**src/rtl/alu_serial_sequencer.sv**
```systemverilog
`default_nettype none
// ============================================================================
// Module : alu_serial_sequencer
// Brief  : LSB-first bit-serial sequencer around an external 1-bit ALU slice.
// Rev    : 1.0
// ============================================================================
module alu_serial_sequencer #(
  parameter  int WIDTH = 32,
  localparam int CW    = $clog2(WIDTH)
) (
  input  logic             clk,
  input  logic             rst_n,
  input  logic             in_valid,
  output logic             in_ready,
  input  logic [2:0]       op,
  input  logic [WIDTH-1:0] a,
  input  logic [WIDTH-1:0] b,
  output logic [2:0]       slice_s,
  output logic             slice_a,
  output logic             slice_b,
  output logic             slice_cin,
  output logic             slice_zin,
  input  logic             slice_out,
  input  logic             slice_cout,
  input  logic             slice_zout,
  output logic             out_valid,
  input  logic             out_ready,
  output logic [WIDTH-1:0] result,
  output logic             zero,
  output logic             carry,
  output logic             overflow
);

  typedef enum logic [1:0] {
    S_IDLE = 2'd0,
    S_RUN  = 2'd1,
    S_DONE = 2'd2
  } state_t;

  localparam logic [2:0]    c_op_add   = 3'b000;
  localparam logic [2:0]    c_op_sub   = 3'b001;
  localparam logic [2:0]    c_op_slt   = 3'b011;
  localparam logic [CW-1:0] c_last_idx = CW'(WIDTH - 1);

  state_t           r_state;
  logic [WIDTH-1:0] r_a;
  logic [WIDTH-1:0] r_b;
  logic [2:0]       r_op;
  logic [CW-1:0]    r_idx;
  logic             r_carry;
  logic             r_zacc;
  logic             r_in_ready;
  logic             r_out_valid;
  logic [WIDTH-1:0] r_result;
  logic             r_zero;
  logic             r_carry_flag;
  logic             r_overflow;

  logic             w_run;
  logic             w_is_slt;
  logic             w_arith;
  logic             w_slt_bit;

  assign w_run    = (r_state == S_RUN);
  assign w_is_slt = (r_op == c_op_slt);
  assign w_arith  = (r_op == c_op_add) || (r_op == c_op_sub);
  // Sign of the difference corrected by the MSB overflow term.
  assign w_slt_bit = slice_out ^ r_carry ^ slice_cout;

  // SLT runs the slice as a subtract; outside RUN the slice sees all zeros.
  assign slice_s   = w_run ? (w_is_slt ? c_op_sub : r_op) : 3'b000;
  assign slice_a   = w_run & r_a[r_idx];
  assign slice_b   = w_run & r_b[r_idx];
  assign slice_cin = w_run & r_carry;
  assign slice_zin = w_run & r_zacc;

  assign in_ready  = r_in_ready;
  assign out_valid = r_out_valid;
  assign result    = r_result;
  assign zero      = r_zero;
  assign carry     = r_carry_flag;
  assign overflow  = r_overflow;

  always_ff @(posedge clk or negedge rst_n) begin
    if (!rst_n) begin
      r_state      <= S_IDLE;
      r_a          <= '0;
      r_b          <= '0;
      r_op         <= 3'b000;
      r_idx        <= '0;
      r_carry      <= 1'b0;
      r_zacc       <= 1'b0;
      r_in_ready   <= 1'b1;
      r_out_valid  <= 1'b0;
      r_result     <= '0;
      r_zero       <= 1'b0;
      r_carry_flag <= 1'b0;
      r_overflow   <= 1'b0;
    end else begin
      case (r_state)
        S_IDLE: begin
          if (in_valid && r_in_ready) begin
            r_a        <= a;
            r_b        <= b;
            r_op       <= op;
            r_idx      <= '0;
            r_carry    <= (op == c_op_sub) || (op == c_op_slt);
            r_zacc     <= 1'b0;
            r_in_ready <= 1'b0;
            r_state    <= S_RUN;
          end
        end

        S_RUN: begin
          r_result[r_idx] <= slice_out;
          r_carry         <= slice_cout;
          r_zacc          <= slice_zout;
          r_idx           <= r_idx + CW'(1);
          if (r_idx == c_last_idx) begin
            // Flags are resolved from the MSB slice outputs on the final edge.
            if (w_is_slt) begin
              r_result <= {{(WIDTH-1){1'b0}}, w_slt_bit};
            end
            r_zero       <= w_is_slt ? ~w_slt_bit : ~slice_zout;
            r_carry_flag <= w_arith & slice_cout;
            r_overflow   <= w_arith & (r_carry ^ slice_cout);
            r_out_valid  <= 1'b1;
            r_state      <= S_DONE;
          end
        end

        S_DONE: begin
          if (r_out_valid && out_ready) begin
            r_out_valid <= 1'b0;
            r_in_ready  <= 1'b1;
            r_state     <= S_IDLE;
          end
        end

        default: begin
          r_state     <= S_IDLE;
          r_in_ready  <= 1'b1;
          r_out_valid <= 1'b0;
        end
      endcase
    end
  end

endmodule
`default_nettype wire

```
**config.mk**
```make
export PLATFORM = ihp-sg13g2
export DESIGN_NAME = alu_serial_sequencer
export DESIGN_NICKNAME = d
export VERILOG_FILES = /design/src/rtl/alu_serial_sequencer.sv
export SDC_FILE = /design/constraint.sdc
export NUM_CORES = 1
export LEC_CHECK = 0
export BUFFER_PORTS_ARGS = -buffer_cell sg13g2_buf_1
export CAP_MARGIN = 5
export CORE_ASPECT_RATIO = 0.5
export CORE_UTILIZATION = 55
export CTS_CLUSTER_DIAMETER = 40
export DETAILED_ROUTE_END_ITERATION = 7
export GPL_TIMING_DRIVEN = 0
export PLACE_DENSITY = 0.85
export RECOVER_POWER = 50
export SKIP_LAST_GASP = 1
export SLEW_MARGIN = 20
export SYNTH_ARGS = -nofsm -noshare
export SYNTH_HDL_FRONTEND = slang
export SYNTH_SLANG_ARGS = --single-unit
```
**constraint.sdc**
```tcl
create_clock -name clk -period 2 [get_ports clk]
set_input_delay 0.1 -clock clk [delete_from_list [all_inputs] [get_ports clk]]
set_output_delay 0.1 -clock clk [all_outputs]
set_load 0.05 [all_outputs]
```
After elaboration in Yosys (flattened, before gate mapping) --
Index checks and enable logic that the tools add are counted.
Storage, ports and cells: bits in registers 113, bits of input ports 74
Cells by class: $add $sub $neg 1, $lt $le $gt $ge 2, equal/unequal tests 10, multiplexer cells 27, bitwise logic cells 13, reduce and logical (&&, ||, !) cells 14
Operators with widths (number):
- 32-bit two-way mux | 2
- 32-bit bitwise mux | 1
- 1-bit binary-select mux with 5-bit select | 2
- 5-bit one-hot mux with 2 select lines | 1
- 1-bit two-way mux | 9
- 3-bit AND reduction | 3
- 1-bit AND | 6
- 3-bit by 1-bit == test with 1-bit output (second input constant) | 2
- 3-bit by 2-bit == test with 1-bit output (second input constant) | 2
- 5-bit by 6-bit less-than comparator with 1-bit output (second input constant) | 1
- 2-bit two-way mux | 3
- 3-bit two-way mux | 2
- 1-bit one-hot mux with 3 select lines | 2
- 2-bit one-hot mux with 3 select lines | 1
- 2-bit AND reduction | 3
- 5-bit by 1-bit adder with 5-bit output (second input constant) | 1
- 1-bit demux with 5-bit select | 1
- 5-bit == test (second input constant) | 1
- 5-bit by 1-bit greater-or-equal comparator with 1-bit output (second input constant) | 1
- 5-bit two-way mux | 1
- 2-bit != test (second input constant) | 2
- 1-bit inverter | 4
- 1-bit one-hot mux with 2 select lines | 2
- 1-bit logical AND | 3
- other kinds (8) | 11

Depth between registers and ports, before layout --
Gate-level depths: netlist of run 1.
word-level depth 7, gate-level depth with buffers 8, mapped depth without buffers 4

Worst setup path after synthesis of run 1 --
OpenSTA, ideal clock, no wires.
path type flip-flop to output port, start point register r_idx[0], end point output slice_a, arrival time 1.251 ns, required time 1.900 ns, setup slack 0.649 ns, cell stages (with the launch flop) 7, cell sequence dfrbpq_1 > buf_8 > buf_2 > mux2_1 > a22oi_1 > a21o_1 > nand4_1
Between the ends: longest elaborated chain between the ends 3
RTL lines:
- start, declared | RTL line 49 | logic [CW-1:0] r_idx;
- start signal, assigned | RTL line 118 | r_idx <= r_idx + CW'(1);
- 1-bit binary-select mux with 5-bit select | RTL line 72 | assign slice_a = w_run & r_a[r_idx];
- 1-bit two-way mux (not written as such) | RTL line 72
- 1-bit AND | RTL line 72
- end, declared | RTL line 19 | output logic slice_a,
No other way between the ends. The select of a mux whose other input is x is not followed.

Worst setup path in the final report of run 1 --
start point register r_state[0], end point output slice_a
Between the ends: longest elaborated chain between the ends 2
RTL lines:
- start, declared | RTL line 45 | state_t r_state;
- start signal, assigned | RTL line 86 | r_state <= S_IDLE;
- start signal, assigned | RTL line 110 | r_state <= S_RUN;
- start signal, assigned | RTL line 128 | r_state <= S_DONE;
- 2-bit by 1-bit == test with 1-bit output | RTL line 64 | assign w_run = (r_state == S_RUN);
- 1-bit AND | RTL line 72
No other way between the ends.

==> results of run 1 <==
layer usage:
metal / global-route usage [%] / part of all wire [%] / up-vias / wire (µm)
Metal5: 0 / 0.12 / - / 31
Metal4: 0.303 / 6.2 / 2 / 1620
Metal3: 16.8 / 40 / 255 / 10600
Metal2: 30.6 / 53 / 2525 / 14100
Metal1: - / - / 2561 / -
worst register-to-register path: stages (launching register included):
cell and delay, ns:
sg13g2_dfrbpq_1 0.18, sg13g2_buf_4 0.09, sg13g2_buf_1 0.16, sg13g2_and3_1 0.16, sg13g2_buf_4 0.10, sg13g2_buf_1 0.16, sg13g2_nand3b_1 0.12, sg13g2_buf_2 0.12
sg13g2_buf_4 0.09, sg13g2_buf_1 0.16, sg13g2_a221oi_1 0.17
final cells by class:
class | instances | area [µm²]
plain buffers | 42 | 573
fillers | 639 | 3870
clock inverters | 15 | 81.6
clock buffers | 49 | 1500
repair buffers | 244 | 2440
inverters | 34 | 185
flip-flops and latches | 113 | 5540
multi-input cells | 345 | 4170
cell usage after synthesis:
master	n	share of area [%]
sg13g2_buf_16	1	0.43
sg13g2_mux4_1	4	1.5
sg13g2_a221oi_1	1	0.14
sg13g2_nor4_1	5	0.52
sg13g2_nor3_2	4	0.62
sg13g2_dfrbpq_1	113	53
sg13g2_xor2_1	1	0.14
sg13g2_and2_1	11	0.95
sg13g2_nand2_1	44	3.1
sg13g2_a21oi_1	30	2.6
sg13g2_a22oi_1	9	0.93
sg13g2_nor3_1	2	0.17
sg13g2_buf_8	9	2.0
sg13g2_or4_1	1	0.14
sg13g2_buf_4	8	1.1
sg13g2_or2_1	7	0.61
sg13g2_inv_1	34	1.8
sg13g2_nor2b_1	6	0.52
sg13g2_xnor2_1	1	0.14
sg13g2_mux2_1	92	16
sg13g2_nor2b_2	2	0.24
sg13g2_nand2b_1	9	0.78
sg13g2_nor4_2	1	0.21
sg13g2_nand2_2	1	0.10
sg13g2_a21o_1	11	1.3
sg13g2_nand3b_1	5	0.61
sg13g2_buf_2	14	1.2
sg13g2_buf_1	10	0.69
sg13g2_and3_1	4	0.49
sg13g2_nand4_1	10	1.0
sg13g2_nor2_1	14	0.97
sg13g2_nand3_1	24	2.1
sg13g2_o21ai_1	46	4.0
how the worst max path moves through the flow:
| stage | cells past startpoint | endpoint |
|---|---|---|
| final | 10 | slice_a |
| after global routing | 10 | slice_b |
| after CTS | 8 | slice_b |
| after detailed placement | 10 | slice_b |
| after global placement | 1 | result[16]$_DFFE_PN0P_ |
| after floorplan | 6 | slice_a |
placed cells by master, fill, tap and decap left out, drive strengths merged, types with 10 or more instances in the layout:
cell / Yosys / final
a21o: 11 / 11
buf: 42 / 264
and2: 11 / 11
dfrbpq: 113 / 113
nor2: 14 / 14
nand4: 10 / 10
o21ai: 46 / 46
inv: 34 / 49
nand3: 24 / 24
dlygate4sd3: 0 / 71
mux2: 92 / 92
a21oi: 30 / 30
nand2: 45 / 45
what timing repair did:
item / in CTS / in global routing
setup buffers: 0 / 3
hold endpoints to repair: 73 / 0
resized for setup: 6 / 11
gates cloned: 0 / 0
setup endpoints to repair: 7 / 7
pin swaps: 0 / 0
hold buffers: 71 / 0
registers in the layout, summed over array words and instances (netlist names):
signal,cells
carry,1
in_ready,1
out_valid,1
overflow,1
r_a,32
r_b,32
r_carry,1
r_idx,5
r_op,3
r_state,2
r_zacc,1
result,32
zero,1
per-stage QoR:
step	setup TNS, ns	hold WS (ns)	utilization [%]
4_1_cts	0	0.00573	78.6
3_5_place_dp	0	0.276	63.6
3_3_place_gp	-97.48	0.271	61.6
2_1_floorplan	0	0.181	-
6_report	0	0.00863	78.9
5_1_grt	-0.0184	0.00656	78.9
logic make-up (layout without fill, tap and decap cells):
logic type	after synthesis	in the layout	share of synthesized area, %
flops	113	113	52.9
mux	96	96	17.4
compound gates	97	97	9.00
buf+inv	76	384	7.25
xor+xnor	2	2	0.278
simple gates	150	150	13.1
power by group through the flow:
stage | logic (W) | clock network [W] | registers, W
floorplan | 0.00196 | 0 | 0.00516
global placement | 0.00311 | 0 | 0.00476
detailed placement | 0.00330 | 0 | 0.00478
CTS | 0.00343 | 0.00332 | 0.00476
global route | 0.00379 | 0.00349 | 0.00487
finish | 0.00356 | 0.00335 | 0.00479
==> reports/qor_table.md, run 1 <==
| Quantity | Reported |
|:---|:---|
| Outcome | finished with violations |
| Violations in the final reports | max-fanout violations |
| Height of the chip | 133 µm |
| Least-Margin Pin Slew | 0.378 ns |
| Diodes inserted | 0 |
| Number of iterations in the first detailed-routing pass | 4 |
| Die width | 230 µm |
| HPWL Detailed | 17600 µm |
| List of cells traversed by the critical path | buf_4 > buf_2 > nor2b_2 > buf_2 > buf_2 > buf_2 > buf_2 > nand3_1 > nand4_1 > buf_2 |
| Crit path DAT | 1.80 ns |
| Area Growth Syn to Fin | 38.6% |
| Combinational fraction of design power | 30.4% |
| Final Instance Area | 0.0145 mm² |
| Layout cell share with drive strength beyond 1 | 12.5% |
| Core area | 0.0184 mm² |
| Critical path origin | r_state[0]$_DFFE_PN0P_ |
| Initial antenna violation count | 0 |
| Combined buffer and inverter count along the critical path | 7 |
| Number of buffers added by the clock tree synthesis step | 49 |
| Number of DRC markers after the initial detailed-route iteration | 479 |
| Cell repeated most along the worst path | sg13g2_buf_2 |
| Share of total power in the clock network | 28.6% |
| Switching share of power | 28.9% |
| Leakage dissipation | 396 nW |
| Clock Latency Late Sink | 0.37 ns |
| Average wire length per cell after detail routing | 31.3 µm |
| ANT nets after route | 0 |
| Maximum number of pins on one net before global-route repair | 17 |
| Hold Path Cell Cnt | 4 |
| Total grt overflow | 0 |
| Achievable Freq | 526 MHz |
| Tap cells | 0 |
| Count of H-tree levels built during CTS | 5 |
| Final std cells w/o fill | 842 |
| Count of cell types in the netlist | 33 |
| Number of cells on the worst reg-to-reg path | 10 |
| Proportion of power drawn by flip-flops and latches | 40.9% |
| Number of buffers on the longest clock path | 3 |
| Vias | 5343 |
| Reg2reg setup slack | 0.35 ns |
| Global-route total usage across every layer | 11.6% |
| Synthesized netlist net count | 608 |
| Final period util | 95.0% |
| Hold Fails Final Rpt | 0 |
| Fraction of the yosys area taken by sequential cells | 52.9% |
| Initial Util | 56.9% |
| First-pass GRT wire length | 40000 µm |
| Final estimated routing congestion in global placement | 0.510 |
| Total power after layout | 0.0117 W |
| R2r endpoint | result[0]$_DFFE_PN0P_ |
| Worst-case clock skew | 0.00802 ns |
| Kind of start point of the critical path | flop |
| Required time of the critical path | 1.90 ns |
| Worst vdd rail ir drop | 0.0159 V |
| Internal portion of total power | 0.00831 W |
| Avg Synthesized Cell Area | 19.6 µm² |
| Net Sw Power | 0.00338 W |
| Instance area after placement | 0.0117 mm² |
| Launch instance of the worst register-to-register path | r_idx[4]$_DFFE_PN0P_ |
| Path category of the worst min-delay check | input port to flop |
| Final Max Tran Viols | 0 |
| Floorplan die area | 0.0305 mm² |
| Worst setup slack before clock tree synthesis | 0.248 ns |
| Synthesized instance count | 534 |
| CTS tree | built |
| Routed WL | 26400 µm |
| Sink count of the clock tree | 113 |
| Cell area after synthesis | 0.0105 mm² |
| Fin worst setup slack | 0.100 ns |
| CP Capture Type | primary output |
| Root buffer selected by CTS | sg13g2_buf_8 |
| Headroom to the max-slew limit | 84.9% |
| Register bit count reported by yosys | 113 |
| Worst hold start | in_valid |
| Critical path start-end classification | flop to primary output |
| Site Rows | 25 |
| Number of max-fanout violations in the final report | 1 |
| Category of cells accounting for the largest share of critical-path delay | buffers and inverters |
| Count of pins on the block boundary | 118 |
| Placed cell count | 704 |
| Yosys warning total | 1 |
| Post-CTS clock slew at the launch and capture registers of the worst setup and hold paths | 0.02 ns |
| Tmin final | 1.90 ns |
| Longest individual stage delay on the worst path | 0.18 ns |
| Hold-critical path endpoint | in_ready$_DFFE_PN1P_ |
| Max-cap viol count | 0 |
| Detailed-route vias per instance | 6.35 |
| IO Port Bufs | 117 |
| CP max-delay cell | sg13g2_dfrbpq_1 |
| Maximum net fanout on the critical path | 8 |
| Final number of setup-violating endpoints | 0 |
| Number of design rule violations left after detail routing | 0 |
| Pwr/cell area | 807 mW/mm² |
| Total Nets Final | 903 |
| Vias in the first global route | 5427 |
No activity file was read; power rests on OpenSTA's default activity.
==> run 2, diff against run 1 <==
Settings changed: ABC_AREA set to 0, CORE_UTILIZATION 55 to 60, PLACE_DENSITY 0.85 to 0.91.
==> run 2 against run 1 <==
Effect of this change:
- worst setup slack got worse by 0.058 ns
- cell count rose by 0.12%
- combinational power grew 5%
- the flow still finishes with violations (max-fanout violations)
- critical endpoint is now slice_b
- clock power increased by 2%
- clock skew is 0.0062 ns higher
- via count grew 10%
==> reports/qor_table.md, run 2 (synthesis results as in run 1) <==
| Quantity | Reported | Change |
|:---|:---|:---|
| Metal4 WL post-DR | 4060 µm | +150% |
| HPWL Detailed | 17500 µm | -0.75% |
| Number of buffers added by the clock tree synthesis step | 49 | unchanged |
| Maximum net fanout on the critical path | 8 | unchanged |
| Leading cell type in the layout, fill and taps excluded | sg13g2_buf_1 |  |
| Pwr/cell area | 826 mW/mm² | +2.4% |
| Number of iterations in the first detailed-routing pass | 5 | +1 |
| Number of fill cells | 448 | -30% |
| Required time of the critical path | 1.90 ns | about the same |
| Number of cells on the worst reg-to-reg path | 11 | +1 |
| Maximum number of pins on one net before global-route repair | 17 | unchanged |
| First-pass GRT wire length | 43400 µm | +8.7% |
| CTS tree | built |  |
| Detailed-route vias per instance | 6.97 | +9.8% |
| Final period util | 97.9% | +2.9 points |
| Vias | 5875 | +10% |
| Critical path start-end classification | flop to primary output |  |
| Site Rows | 24 | -4.0% |
| Sink count of the clock tree | 113 | unchanged |
| Count of pins on the block boundary | 118 | unchanged |
| Number of buffers on the longest clock path | 3 | unchanged |
| Final Max Tran Viols | 0 | unchanged |
| Post-route worst hold slack | 0.230 ns | +0.221 ns |
| R2r endpoint | result[26]$_DFFE_PN0P_ |  |
| Die width | 222 µm | -3.6% |
| Number of max-fanout violations in the final report | 1 | unchanged |
| Clock Latency Late Sink | 0.38 ns | about the same |
| Length of routed Metal3 wiring | 12200 µm | +15% |
| Total Nets Final | 904 | +0.11% |
| Diodes inserted | 0 | unchanged |
| Final estimated routing congestion in global placement | 0.517 | +1.3% |
| Height of the chip | 128 µm | -3.1% |
| Tmin final | 1.96 ns | +0.0581 ns |
| Headroom to the max-slew limit | 84.8% | -0.15 points |
| Final number of setup-violating endpoints | 0 | unchanged |
| Number of design rule violations left after detail routing | 0 | unchanged |
| Leading cell types in the layout, fill and taps excluded | sg13g2_buf_1 (170), sg13g2_dfrbpq_1 (113), sg13g2_mux2_1 (92) |  |
| CP Capture Type | primary output |  |
| Count of H-tree levels built during CTS | 5 | unchanged |
| Kind of start point of the critical path | flop |  |
| Hold Fails Final Rpt | 0 | unchanged |
| Routed WL | 31500 µm | +19% |
| Final std cells w/o fill | 843 | +0.12% |
| Launch instance of the worst register-to-register path | r_idx[4]$_DFFE_PN0P_ |  |
| Metal2 WL | 15100 µm | +7.1% |
| Root buffer selected by CTS | sg13g2_buf_8 |  |
| Total grt overflow | 0 | unchanged |
| Tap cells | 0 | unchanged |
| Achievable Freq | 511 MHz | -3.0% |
| Worst-case clock skew | 0.0142 ns | +0.00622 ns |
| Floorplan die area | 0.0285 mm² | -6.6% |
| Path category of the worst min-delay check | input port to async pin |  |
| Reg2reg setup slack | 0.22 ns | -0.13 ns |
| Layout cell share with drive strength beyond 1 | 12.3% | -0.13 points |
| Worst vdd rail ir drop | 0.00974 V | -39% |
| Placed cell count | 704 | unchanged |
| Initial antenna violation count | 0 | unchanged |
| Final setup TNS | 0 ns | unchanged |
| Top layer reached by signal wires | Metal5 |  |
| Crit path DAT | 1.86 ns | +0.06 ns |
| Leakage dissipation | 316 nW | -20% |
| Global-route total usage across every layer | 13.8% | +2.3 points |
| Area Growth Syn to Fin | 39.0% |  |
| Average wire length per cell after detail routing | 37.3 µm | +19% |
| Least-Margin Pin Slew | 0.381 ns | +0.00365 ns |
| Number of DRC markers after the initial detailed-route iteration | 643 | +34% |
| Post-CTS clock slew at the launch and capture registers of the worst setup and hold paths | 0.03 ns | about the same |
| IO Port Bufs | 117 | unchanged |
| Max-cap viol count | 0 | unchanged |
| Violations in the final reports | max-fanout violations |  |
| Initial Util | 61.9% | +5.0 points |
| ANT nets after route | 0 | unchanged |
| Outcome | finished with violations |  |
| Vias in the first global route | 5695 | +4.9% |
| Core area | 0.0169 mm² | -8.0% |
run 2: timing repair:
item	in CTS	in global routing
hold endpoints to repair	75	0
hold buffers	72	0
gates resized for setup	5	15
setup buffers	0	3
endpoints found under the setup margin	7	7
run 2: through the flow:
step	util (%)	worst slack, ns	instance area (µm²)	power, W
after floorplan	-	0.649	10500	0.00713
after global placement	66.9	-0.895	11300	0.00785
after detailed placement	69.2	0.227	11700	0.00807
after CTS	85.6	0.0165	14500	0.0116
after global routing	86.0	-0.0375	14500	0.0124
final	86.0	0.0423	14500	0.0120
run 2: critical path, stage by stage (launching register included):
cell and delay (ns):
sg13g2_dfrbpq_1 0.18, sg13g2_buf_4 0.09, sg13g2_buf_2 0.13, sg13g2_nor2b_2 0.18, sg13g2_buf_2 0.13, sg13g2_buf_4 0.13
sg13g2_buf_2 0.11, sg13g2_buf_4 0.13, sg13g2_nand3_1 0.12, sg13g2_nand4_1 0.12, sg13g2_buf_4 0.15
run 2: power by group:
group / internal [W] / switching (W) / total [W]
Sequential: 0.00442 / 0.000434 / 0.00485
Clock: 0.00239 / 0.00102 / 0.00342
Combinational: 0.00153 / 0.00221 / 0.00374
run 2: area by class of cell:
type	instances	area, µm²	share of cell area [%]
Sequential cell	113	5540	38.1
Multi-Input combinational cell	345	4170	28.7
Timing Repair Buffer	245	2480	17.1
Clock buffer	49	1500	10.3
Buffer	42	573	3.95
Inverter	34	185	1.27
Clock inverter	15	81.6	0.562
run 2: how the worst max path moves through the flow:
stage	from	to	slack, ns
detailed placement	r_state[0]$_DFFE_PN0P_	slice_b	0.23
CTS	r_idx[0]$_DFFE_PN0P_	slice_b	0.02
floorplan	r_idx[0]$_DFFE_PN0P_	slice_a	0.65
global route	r_idx[0]$_DFFE_PN0P_	slice_a	-0.04
finish	r_state[0]$_DFFE_PN0P_	slice_b	0.04
global placement	rst_n	r_a[23]$_DFFE_PN0P_	-0.89
run 2: layer usage:
metal,track usage (%),vias up
Metal4,2.44,18
Metal3,19.1,538
Metal5,0.0371,-
Metal2,36.2,2753
Metal1,-,2566
==> run 3, diff against run 2 <==
Settings changed: ABC_CLOCK_PERIOD_IN_PS set to 2000, MAX_ROUTING_LAYER set to Metal4, SLEW_MARGIN 20 to 5.
==> run 3 against run 2 <==
Effect of this change:
- the run still ends with max-fanout violations unresolved
- utilization did not move
- clock power barely moved
- global-route usage rose by 5.4 points
- critical endpoint unchanged
- largest cell class unchanged
==> reports/qor_table.md, run 3 (synthesis results as in run 1) <==
| Quantity | Reported | Change |
|:---|:---|:---|
| Outcome | finished with violations |  |
| Violations in the final reports | max-fanout violations |  |
| Tap cells | 0 | unchanged |
| Max-cap viol count | 0 | unchanged |
| Sink count of the clock tree | 113 | unchanged |
| Final estimated routing congestion in global placement | 0.642 | +24% |
| Leading cell types in the layout, fill and taps excluded | sg13g2_buf_1 (170), sg13g2_dfrbpq_1 (113), sg13g2_mux2_1 (92) |  |
| Global-route total usage across every layer | 19.2% | +5.4 points |
| Total Nets Final | 904 | unchanged |
| Category of cells accounting for the largest share of critical-path delay | buffers and inverters |  |
| Detailed-route vias per instance | 7.08 | +1.6% |
| Instance area after placement | 0.0117 mm² | unchanged |
| Headroom to the max-slew limit | 84.7% | -0.090 points |
| Kind of start point of the critical path | flop |  |
| Worst setup slack before clock tree synthesis | 0.227 ns | unchanged |
| Layout cell share with drive strength beyond 1 | 12.3% | unchanged |
| Final number of setup-violating endpoints | 0 | unchanged |
| Final period util | 98.4% | +0.52 points |
| ANT nets after route | 0 | unchanged |
| Path category of the worst min-delay check | input port to async pin |  |
| Critical path start-end classification | flop to primary output |  |
| Hold Fails Final Rpt | 0 | unchanged |
| Reg2reg setup slack | 0.20 ns | -0.02 ns |
| Final Instance Area | 0.0145 mm² | unchanged |
| Maximum net fanout on the critical path | 8 | unchanged |
| Vias in the first global route | 5731 | +0.63% |
| Count of H-tree levels built during CTS | 5 | unchanged |
| Count of pins on the block boundary | 118 | unchanged |
| CTS tree | built |  |
| Floorplan die area | 0.0285 mm² | unchanged |
| Achievable Freq | 508 MHz | -0.53% |
| Cell repeated most along the worst path | sg13g2_buf_4 |  |
| Worst-case clock skew | 0.0132 ns | -0.00109 ns |
| Number of design rule violations left after detail routing | 0 | unchanged |
| Final Max Tran Viols | 0 | unchanged |
| Combined buffer and inverter count along the critical path | 7 | unchanged |
| Util after Layout | 86.0% | unchanged |
| Leakage dissipation | 316 nW | unchanged |
| Number of iterations in the first detailed-routing pass | 5 | unchanged |
| Crit path DAT | 1.87 ns | about the same |
| Die width | 222 µm | unchanged |
| Clock Latency Late Sink | 0.37 ns | about the same |
| CP max-delay cell | sg13g2_dfrbpq_1 |  |
| Required time of the critical path | 1.90 ns | about the same |
| Least-Margin Pin Slew | 0.384 ns | +0.00226 ns |
| CP Capture Type | primary output |  |
| Tmin final | 1.97 ns | +0.0104 ns |
| Initial antenna violation count | 0 | unchanged |
| Maximum number of pins on one net before global-route repair | 17 | unchanged |
| Post-route worst hold slack | 0.236 ns | +0.00588 ns |
| Vias | 5967 | +1.6% |
| Number of buffers on the longest clock path | 3 | unchanged |
| Post-CTS clock slew at the launch and capture registers of the worst setup and hold paths | 0.03 ns | about the same |
| Average wire length per cell after detail routing | 37.5 µm | +0.54% |
| Core area | 0.0169 mm² | unchanged |
| Final setup TNS | 0 ns | unchanged |
| Site Rows | 24 | unchanged |
| Area Growth Syn to Fin | 39.0% | unchanged |
| IO Port Bufs | 117 | unchanged |
| List of cells traversed by the critical path | buf_4 > buf_2 > nor2b_2 > buf_2 > buf_4 > buf_2 > buf_4 > nand3_1 > nand4_1 > buf_4 |  |
| Number of max-fanout violations in the final report | 1 | unchanged |
| Routed WL | 31600 µm | +0.54% |
| Worst vdd rail ir drop | 0.00976 V | +0.26% |
| Longest individual stage delay on the worst path | 0.18 ns | about the same |
| Root buffer selected by CTS | sg13g2_buf_8 |  |
| Number of buffers added by the clock tree synthesis step | 49 | unchanged |
| Total grt overflow | 0 | unchanged |
| Leading cell type in the layout, fill and taps excluded | sg13g2_buf_1 |  |
| Diodes inserted | 0 | unchanged |
| Fin worst setup slack | 0.0319 ns | -0.0104 ns |
| Pwr/cell area | 827 mW/mm² | +0.13% |
| Number of fill cells | 448 | unchanged |
| HPWL Detailed | 17500 µm | unchanged |
| Initial Util | 61.9% | unchanged |
| Height of the chip | 128 µm | unchanged |
| Number of DRC markers after the initial detailed-route iteration | 750 | +17% |
| First-pass GRT wire length | 43600 µm | +0.37% |
-- run 3: cell counts in the layout (fill, tap and decap cells not counted) --
No cell type changed its count.
-- run 3: layout make-up --
class                           count  area [µm²]  area share, %
Clock inverter                     15        81.6          0.562
Multi-Input combinational cell    345        4170           28.7
Buffer                             42         573           3.95
Clock buffer                       49        1500           10.3
Sequential cell                   113        5540           38.1
Timing Repair Buffer              245        2480           17.1
Inverter                           34         185           1.27
-- run 3: final timing paths --
path | from | to | cells after the start
max | r_state[0]$_DFFE_PN0P_ | slice_b | 10
min | rst_n | r_b[16]$_DFFE_PN0P_ | 3
max reg2reg | r_idx[4]$_DFFE_PN0P_ | result[26]$_DFFE_PN0P_ | 11
min reg2reg | zero$_DFFE_PN0P_ | zero$_DFFE_PN0P_ | 2
max in group asynchronous | rst_n | result[17]$_DFFE_PN0P_ | 5
min in group clk | zero$_DFFE_PN0P_ | zero$_DFFE_PN0P_ | 2
-- run 3: layer usage --
| metal | routed length (µm) | GRT usage (%) | up-vias | part of all wire [%] |
|---|---|---|---|---|
| Metal1 | - | - | 2562 | - |
| Metal2 | 15200 | 36.1 | 2833 | 48 |
| Metal3 | 12400 | 19.1 | 572 | 39 |
| Metal4 | 4050 | 2.46 | 0 | 13 |
| Metal5 | 0 | - | - | 0 |
-- run 3: per-stage QoR --
stage / cells / total power [W]
CTS: 840 / 0.0116
floorplan: 534 / 0.00713
global placement: 651 / 0.00785
global route: 843 / 0.0124
detailed placement: 704 / 0.00807
finish: 843 / 0.0120
-- run 3: repair_timing --
action	CTS	global route
hold endpoints to repair	75	0
setup buffers	0	3
gates resized for setup	5	15
setup endpoints to repair	7	7
gates cloned	0	0
hold buffers	72	0
-- run 3: worst min-delay path: stages --
cell and delay [ns]:
sg13g2_buf_1 0.05, sg13g2_buf_1 0.14, sg13g2_buf_1 0.19
-- run 3: power breakdown --
| part | internal [W] | switching, W |
|---|---|---|
| clock | 0.00239 | 0.00102 |
| combinational | 0.00153 | 0.00223 |
| sequential | 0.00442 | 0.000439 |
